==> config.mk <==
export PLATFORM = ihp-sg13g2
export DESIGN_NAME = alu_seq
export DESIGN_NICKNAME = d
export VERILOG_FILES = /design/src/rtl/alu_seq.sv
export SDC_FILE = /design/constraint.sdc
export NUM_CORES = 1
export LEC_CHECK = 0
export BUFFER_PORTS_ARGS = -buffer_cell sg13g2_buf_2
export CORE_ASPECT_RATIO = 1.75
export CORE_MARGIN = 22
export CORE_UTILIZATION = 37
export CTS_CLUSTER_SIZE = 4
export DETAILED_ROUTE_END_ITERATION = 16
export PLACE_DENSITY_LB_ADDON = 0.25
export SLEW_MARGIN = 25
export SYNTH_ARGS = -nofsm -noshare
export SYNTH_HDL_FRONTEND = slang
export SYNTH_SLANG_ARGS = --single-unit
==> constraint.sdc <==
create_clock -name clk -period 1.2 [get_ports clk]
set_input_delay 0.06 -clock clk [delete_from_list [all_inputs] [get_ports clk]]
set_output_delay 0.06 -clock clk [all_outputs]
set_load 0.02 [all_outputs]
==> src/rtl/alu_seq.sv <==
// Handshaked multi-cycle ALU: single-cycle logic/arith ops, iterative 1-bit/cycle shifts.
// Define ALU_MUL_EN to add the iterative shift-add multiply on op 11.
module alu_seq #(
  parameter int WIDTH = 8
) (
  input  logic             clk,
  input  logic             rst,
  input  logic             in_valid,
  output logic             in_ready,
  input  logic [WIDTH-1:0] a,
  input  logic [WIDTH-1:0] b,
  input  logic [3:0]       op,
  output logic             out_valid,
  input  logic             out_ready,
  output logic [WIDTH-1:0] res,
  output logic             car,
  output logic             of,
  output logic             zf
);

  localparam int SHW = $clog2(WIDTH);
  localparam int CW  = SHW + 1;
  localparam int MSB = WIDTH - 1;

  typedef enum logic [1:0] {S_IDLE = 2'd0, S_EXEC = 2'd1, S_DONE = 2'd2} state_t;

  state_t             r_state;
  state_t             w_next;
  logic [3:0]         r_op;
  logic [CW-1:0]      r_cnt;
  logic [2*WIDTH-1:0] r_prod;
  logic [2*WIDTH-1:0] w_prod_nxt;
  logic [WIDTH-1:0]   r_res;
  logic               r_car;
  logic               r_of;
  logic               r_zf;
  logic               r_in_ready;
  logic               r_out_valid;
  logic [WIDTH+1:0]   w_single;
  logic               w_iter;
`ifdef ALU_MUL_EN
  logic [WIDTH-1:0]   r_a;
  logic [WIDTH:0]     w_sum;
`endif

  // Result of every op that completes in one cycle, packed as {car, of, res}.
  function automatic logic [WIDTH+1:0] f_single(input logic [WIDTH-1:0] fa,
                                                input logic [WIDTH-1:0] fb,
                                                input logic [3:0]       fop);
    logic [WIDTH:0]   sum;
    logic [WIDTH-1:0] r;
    logic             c;
    logic             o;
    sum = {(WIDTH+1){1'b0}};
    r   = {WIDTH{1'b0}};
    c   = 1'b0;
    o   = 1'b0;
    case (fop)
      4'd0: begin
        sum = {1'b0, fa} + {1'b0, fb};
        r   = sum[WIDTH-1:0];
        c   = sum[WIDTH];
        o   = (fa[MSB] == fb[MSB]) && (r[MSB] != fa[MSB]);
      end
      4'd1: begin
        sum = {1'b0, fa} + {1'b0, ~fb} + {{WIDTH{1'b0}}, 1'b1};
        r   = sum[WIDTH-1:0];
        c   = sum[WIDTH];
        o   = (fa[MSB] != fb[MSB]) && (r[MSB] != fa[MSB]);
      end
      4'd2:                r = ~fa;
      4'd3:                r = fa & fb;
      4'd4:                r = fa | fb;
      4'd5:                r = fa ^ fb;
      4'd6:                r = {{(WIDTH-1){1'b0}}, ($signed(fa) < $signed(fb))};
      4'd7:                r = {{(WIDTH-1){1'b0}}, (fa == fb)};
      4'd8, 4'd9, 4'd10:   r = fa;  // only reached for a zero shift amount
      default:             r = {WIDTH{1'b0}};
    endcase
    return {c, o, r};
  endfunction

  assign w_single = f_single(a, b, op);

  // Decide whether the accepted op needs EXEC cycles.
  always_comb begin
    w_iter = 1'b0;
    if ((op == 4'd8 || op == 4'd9 || op == 4'd10) && (b[SHW-1:0] != {SHW{1'b0}})) begin
      w_iter = 1'b1;
    end else begin
`ifdef ALU_MUL_EN
      w_iter = (op == 4'd11);
`else
      w_iter = 1'b0;
`endif
    end
  end

  // Next-state logic.
  always_comb begin
    w_next = r_state;
    case (r_state)
      S_IDLE:  if (in_valid) w_next = w_iter ? S_EXEC : S_DONE; else w_next = S_IDLE;
      S_EXEC:  if (r_cnt == CW'(1)) w_next = S_DONE; else w_next = S_EXEC;
      S_DONE:  if (out_ready) w_next = S_IDLE; else w_next = S_DONE;
      default: w_next = S_IDLE;
    endcase
  end

  // One iteration step; the low half holds the shifting value (or multiplier during MUL).
  always_comb begin
    w_prod_nxt = r_prod;
`ifdef ALU_MUL_EN
    w_sum = {1'b0, r_prod[2*WIDTH-1:WIDTH]} + (r_prod[0] ? {1'b0, r_a} : {(WIDTH+1){1'b0}});
`endif
    case (r_op)
      4'd8:  w_prod_nxt = {r_prod[2*WIDTH-1:WIDTH], r_prod[WIDTH-2:0], 1'b0};
      4'd9:  w_prod_nxt = {r_prod[2*WIDTH-1:WIDTH], 1'b0, r_prod[WIDTH-1:1]};
      4'd10: w_prod_nxt = {r_prod[2*WIDTH-1:WIDTH], r_prod[WIDTH-1], r_prod[WIDTH-1:1]};
`ifdef ALU_MUL_EN
      4'd11: w_prod_nxt = {w_sum, r_prod[WIDTH-1:1]};
`endif
      default: w_prod_nxt = r_prod;
    endcase
  end

  // State, operand, iteration and result registers.
  always_ff @(posedge clk) begin
    if (rst) begin
      r_state     <= S_IDLE;
      r_in_ready  <= 1'b1;
      r_out_valid <= 1'b0;
      r_op        <= 4'd0;
      r_cnt       <= {CW{1'b0}};
      r_prod      <= {(2*WIDTH){1'b0}};
      r_res       <= {WIDTH{1'b0}};
      r_car       <= 1'b0;
      r_of        <= 1'b0;
      r_zf        <= 1'b0;
`ifdef ALU_MUL_EN
      r_a         <= {WIDTH{1'b0}};
`endif
    end else begin
      r_state     <= w_next;
      r_in_ready  <= (w_next == S_IDLE);
      r_out_valid <= (w_next == S_DONE);
      case (r_state)
        S_IDLE: begin
          if (in_valid) begin
            r_op   <= op;
            r_cnt  <= {1'b0, b[SHW-1:0]};
            r_prod <= {{WIDTH{1'b0}}, a};
`ifdef ALU_MUL_EN
            r_a    <= a;
            if (op == 4'd11) begin
              r_cnt  <= CW'(WIDTH);
              r_prod <= {{WIDTH{1'b0}}, b};
            end
`endif
            if (!w_iter) begin
              {r_car, r_of, r_res} <= w_single;
              r_zf                 <= (w_single[WIDTH-1:0] == {WIDTH{1'b0}});
            end
          end
        end
        S_EXEC: begin
          r_prod <= w_prod_nxt;
          r_cnt  <= r_cnt - CW'(1);
          if (r_cnt == CW'(1)) begin
            r_res <= w_prod_nxt[WIDTH-1:0];
            r_zf  <= (w_prod_nxt[WIDTH-1:0] == {WIDTH{1'b0}});
            r_of  <= 1'b0;
`ifdef ALU_MUL_EN
            r_car <= (r_op == 4'd11) ? (|w_prod_nxt[2*WIDTH-1:WIDTH]) : 1'b0;
`else
            r_car <= 1'b0;
`endif
          end
        end
        default: ;
      endcase
    end
  end

  assign in_ready  = r_in_ready;
  assign out_valid = r_out_valid;
  assign res       = r_res;
  assign car       = r_car;
  assign of        = r_of;
  assign zf        = r_zf;

endmodule
Word-level counts from Yosys, hierarchy flattened
Index checks and enable logic that the tools add are counted.
Storage, ports and cells
  bits in registers: 31
  latch bits: 0
  bits in writable memories: 0
  ROM bits: 0
  bits of input ports: 24
  output and inout port bits: 13
  memories kept: 0
Operators by class
  $add $sub $neg: 4
  $mul: 0
  div/mod/pow operators: 0
  order comparisons: 1
  eq/ne operators: 25
  shift-type cells: 0
  mux-type cells: 29
  bitwise gates (word level): 5
  reductions and logical operators: 16
Operators with widths (count)
  one-hot mux 8 bit (9 select lines): 1
  2-to-1 mux 8 bit: 4
  one-hot mux 8 bit (2 select lines): 2
  equality test 4 bit (second input constant): 6
  one-hot mux 8 bit (3 select lines): 1
  adder 8 x 8 -> 9 bit: 2
  equality test 4 x 3 -> 1 bit (second input constant): 4
  logical NOT 8 bit: 2
  inverter 8 bit: 2
  one-hot mux 1 bit (2 select lines): 5
  adder 9 x 1 -> 9 bit (second input constant): 1
  2-to-1 mux 1 bit: 9
  bitwise AND 8 bit: 1
  equality test 4 x 1 -> 1 bit (second input constant): 2
  equality test 4 x 2 -> 1 bit (second input constant): 2
  equality test 8 bit: 1
  less-than comparator 8 bit: 1
  2-to-1 mux 2 bit: 4
  bitwise OR 8 bit: 1
  one-hot mux 4 bit (2 select lines): 1
  bitwise XOR 8 bit: 1
  inequality test 2 bit (second input constant): 3
  one-hot mux 2 bit (3 select lines): 1
  equality test 2 bit (second input constant): 2
  14 further kinds: 21

Longest topological paths before layout
  depth in word-level cells: 9
  mapped depth: 10
  depth with buffers taken out: 8

Least setup slack after synthesis
Ideal clock, no wire load.
  path type: register to register
  start: register out_valid (netlist name)
  end: register r_zf (netlist: zf)
  library setup time: 129 ps
  data arrival time: 1276 ps
  data required time: 1071 ps
  slack: -205 ps
  stages on the path, launching flop included: 10
  path through: dfrbpq_1 buf_2 nand2b_1 or4_1 a21o_1 nand2b_1 nand3_1 nor4_1 nand4_1 o21ai_1
RTL lines
  end signal: assignment: RTL line 162  | r_zf <= (w_single[WIDTH-1:0] == {WIDTH{1'b0}});
  end signal: assignment: RTL line 171  | r_zf <= (w_prod_nxt[WIDTH-1:0] == {WIDTH{1'b0}});
  end: declaration: RTL line 36  | logic r_zf;

Worst setup path in the final report
  start: input b[0]
  end: register r_res[6] (netlist: res[6])
On the way
  longest elaborated chain between the ends: 7
RTL lines
  start: declaration: RTL line 11  | input logic [WIDTH-1:0] b,
  inverter 8 bit: RTL line 66  | sum = {1'b0, fa} + {1'b0, ~fb} + {{WIDTH{1'b0}}, 1'b1};
  adder 8 x 8 -> 9 bit: RTL line 66
  adder 9 x 1 -> 9 bit: RTL line 66
  one-hot mux 8 bit (9 select lines): RTL line 58  | case (fop)
  2-to-1 mux 8 bit: RTL line 160  | if (!w_iter) begin
  2-to-1 mux 8 bit: RTL line 149  | if (in_valid) begin
  one-hot mux 8 bit (2 select lines): RTL line 147  | case (r_state)
  end signal: assignment: RTL line 136  | r_res <= {WIDTH{1'b0}};
  end signal: assignment: RTL line 161  | {r_car, r_of, r_res} <= w_single;
  end signal: assignment: RTL line 170  | r_res <= w_prod_nxt[WIDTH-1:0];
  end: declaration: RTL line 33  | logic [WIDTH-1:0] r_res;
Parallel ways exist; a longest one is shown, timed or not. The select of a mux whose other input is x is not followed.
A chain may end at the register's enable or synchronous reset.

==> key figures <==
Outcome
  • Outcome: finished, violations left
  • Failing checks: setup timing

Setup path
  • WP data required: 1.24 ns
  • Worst path slowest cell: nor4_2
  • Arr. time, crit path: 1.35 ns
  • Worst setup SP type: input pin
  • Worst-path cell chain: buf_2 > nor2b_2 > a21o_2 > a221oi_1 > buf_2 > o21ai_1 > nand4_1 > nor4_2 > a21o_1 > a21oi_2
  • Worst R2R End: zf$_SDFFE_PP0P_
  • Max incr delay on CP: 0.20 ns
  • Worst Reg-to-Reg Cells: 8
  • Top cell family by delay on the critical path: compound AO/OA/AOI/OAI gates
  • Critical path class: in2reg
  • Critical path depth in cells: 10
  • Critical Path Sink Type: flop
  • Max Fanout on Critical Path: 3
  • CP dominant cell by count: buf_2
  • WP buf/inv: 2
  • Critical R2R Launch: out_valid$_SDFF_PP0_
  • R2R Setup Slk: -0.07 ns

Floorplan
  • Die X-Extent: 139.1 um
  • DIE HEIGHT: 210.3 um
  • Core footprint: 15370 um^2
  • Die ar.: 29250 um^2
  • Initial cell density of the core: 38.06%
  • Rows: 43
  • Tap cells: 0
  • I/O Pins: 37

Global route
  • Total congestion overflow: 0
  • Gr usage total: 8.055%
  • Vias in the first global route: 4028
  • First-pass GRT wire length: 26.50 mm
  • Initial antenna violation count: 0
  • Largest net degree at the start of global routing: 9

Yosys
  • Main combinational cell family by area after synthesis: simple AND/OR/NAND/NOR gates
  • Simple-Gate Fraction of Synth Area: 35.05%
  • Yosys cell types: 38
  • Post-Synthesis Cells: 486
  • Xor/xnor share of the synthesized area: 2.978%
  • Warnings, synthesis: 1
  • Register area share after synthesis: 25.13%
  • Mapped Area: 5850 um^2
  • Synthesized area per cell: 12.04 um^2
  • Flops & latches, synth: 30
  • Multiplexer area fraction after synthesis: 1.861%
  • Compound-Gate Fraction of Synth Area: 25.39%
  • Top FF cell, synth: dfrbpq_1

Detailed routing
  • WL Metal4: 1.678 mm
  • Via density: 6.072
  • WL Metal3: 5.379 mm
  • DRT antenna net count: 0
  • Routed wire length: 17.01 mm
  • Iteration-0 DRC Markers: 327
  • DR WL/cell: 23.14 um
  • First-pass iteration count of the detailed router: 5
  • Via count: 4463
  • WL Metal2: 9.938 mm
  • DRC Markers: 0

Pwr
  • Sw Share: 26.02%
  • Maximum vdd ir drop: 0.007206 V
  • Seq pwr share: 44.2%
  • Total power: 3.363 mW
  • Pleak: 474.8 nW
  • Internal power: 2.487 mW
  • Combinational share of power: 28.7%
  • NetSw: 875.0 uW
  • Power share of the clock group: 27.2%
  • Pwr/cell area: 411.8 nW/um^2

STA
  • RSZ-0062 raised after global routing: true
  • Pins over their fanout limit: 0
  • Skew final: 0.005031 ns
  • Max-slew violation count: 0
  • Worst Tran Pin Value: 0.3155 ns
  • Rel. slew slack: 87.42%
  • Final WS setup: -0.1024 ns
  • Min Tclk post-route: 1.302 ns
  • Hold Vio Cnt, Final: 0
  • Fmax: 767.8 MHz
  • Final setup fails: 10
  • Period Utilization, post-route: 108.5%

Place
  • Post-DP Area: 7446 um^2
  • Worst slack, placed: -0.3912 ns
  • DP Cell Count: 699
  • Gpl congestion: 0.4930
  • DP HPWL: 14.17 mm
  • Port bufs: 36

Layout
  • Layout cell share with drive strength beyond 1: 16.60%
  • Ant. Diodes: 0
  • Cell area after layout: 8167 um^2
  • Net count reported at finish: 754
  • Final core utilization: 53.13%
  • Commonest cells after routing, fill and taps aside: buf_1, nor2_1, buf_2
  • Most common cell after layout, fill and taps aside: buf_1
  • Fillers: 1004
  • Final Non-Filler Cells: 735
  • Area Overhead vs Synth: 39.61%

Min path
  • Hold Path Depth: 2
  • HP Class: in2reg
  • Worst Hold Endpoint: res[3]$_SDFFE_PP0P_
  • Hold Startpoint: rst

Clocking
  • Clock sink total: 30
  • Hold Buf Count CTS: 0
  • Clock-pin transition on the worst setup and hold timing paths: 0.03 ns
  • Num CTS Buffers: 9
  • TritonCTS clock tree: done
  • Clk Latency, worst-skew pair: 0.17 ns
  • H-tree depth: 3
  • Root buffer cell: buf_8
  • CTS max path bufs: 2

Job
  • Max_cap viols: 0
## layout make-up
class / count / area (um^2) / share of cell area, %
Tie cell: 30 / 217.7 / 2.666
Clock buffer: 14 / 248.6 / 3.044
Clock inverter: 2 / 10.89 / 0.1333
Inverter: 19 / 103.4 / 1.266
Multi-Input combinational cell: 394 / 3952 / 48.39
Sequential cell: 30 / 1475 / 18.06
Timing Repair Buffer: 246 / 2159 / 26.44
## Yosys cell counts (6+ instances only)
| cell | number | area [um^2] |
|---|---|---|
| a21o_1 | 14 | 177.8 |
| a21oi_1 | 48 | 435.5 |
| a221oi_1 | 14 | 203.2 |
| a22oi_1 | 18 | 195.3 |
| and2_1 | 9 | 81.65 |
| buf_1 | 24 | 174.2 |
| buf_2 | 12 | 108.9 |
| dfrbpq_1 | 30 | 1470 |
| inv_1 | 19 | 103.4 |
| mux2_1 | 6 | 108.9 |
| nand2_1 | 50 | 362.9 |
| nand2b_1 | 20 | 181.4 |
| nand3_1 | 9 | 81.65 |
| nand4_1 | 7 | 76.20 |
| nor2_1 | 64 | 464.5 |
| nor2b_1 | 12 | 108.9 |
| nor3_1 | 19 | 172.4 |
| nor4_1 | 12 | 130.6 |
| o21ai_1 | 49 | 444.5 |
| or3_1 | 9 | 114.3 |
| xor2_1 | 7 | 101.6 |
## how the worst max path moves through the flow
stage | start | to | slack [ns]
after floorplan | b[1] | zf$_SDFFE_PP0P_ | -0.10
after CTS | b[1] | res[5]$_SDFFE_PP0P_ | -0.11
after detailed placement | b[1] | zf$_SDFFE_PP0P_ | -0.39
final | b[0] | res[6]$_SDFFE_PP0P_ | -0.10
after global placement | a[1] | zf$_SDFFE_PP0P_ | -0.35
after global routing | b[1] | zf$_SDFFE_PP0P_ | -0.19
## stage by stage
step / hold slack [ns] / setup TNS, ns
CTS: 0.05148 / -0.4597
detailed placement: 0.2320 / -3.291
floorplan: 0.1988 / -0.3695
global route: 0.05822 / -1.502
global placement: 0.2308 / -2.946
finish: 0.05928 / -0.6971
## logic make-up after synthesis
group / count (synthesis)
buffers and inverters: 61
flip-flops: 30
multiplexers: 6
AO/OA/AOI/OAI: 145
other: 1
XOR/XNOR: 12
AND/OR/NAND/NOR: 231
## state kept, by name (all words and copies together) (netlist names)
name / cells
r_prod: 8
res: 8
r_cnt: 4
r_op: 4
car: 1
in_ready: 1
of: 1
out_valid: 1
r_state: 1
zf: 1
## worst reg2reg max path, stage by stage, from the launching register on
cell and delay [ns]:
dfrbpq_2 0.18, nand2b_1 0.12, or4_1 0.19, a21o_1 0.15, nand2b_1 0.05, nand3_1 0.10
nor4_2 0.12, nand4_1 0.13, o21ai_1 0.11
## layer usage
layer | GRT usage (%) | share of wire (%) | up-vias
Metal1 | - | - | 2194
Metal2 | 25.26 | 58 | 2046
Metal3 | 8.721 | 32 | 221
Metal4 | 0.3806 | 9.9 | 2
Metal5 | 0 | 0.065 | -
## repair_timing
item	in CTS	in global routing
setup endpoints to repair	16	18
hold endpoints to repair	0	0
setup buffers	15	8
gates cloned	0	0
resized for setup	24	24
pin swaps	27	34
## power groups by stage
stage	logic, mW	clock network [mW]	registers, mW
2_1_floorplan	0.527	0	1.50
3_5_place_dp	0.866	0	1.49
4_1_cts	0.912	0.921	1.49
3_3_place_gp	0.854	0	1.49
6_report	0.964	0.913	1.49
5_1_grt	1.06	0.974	1.49
No activity file was read; power rests on OpenSTA's default activity.
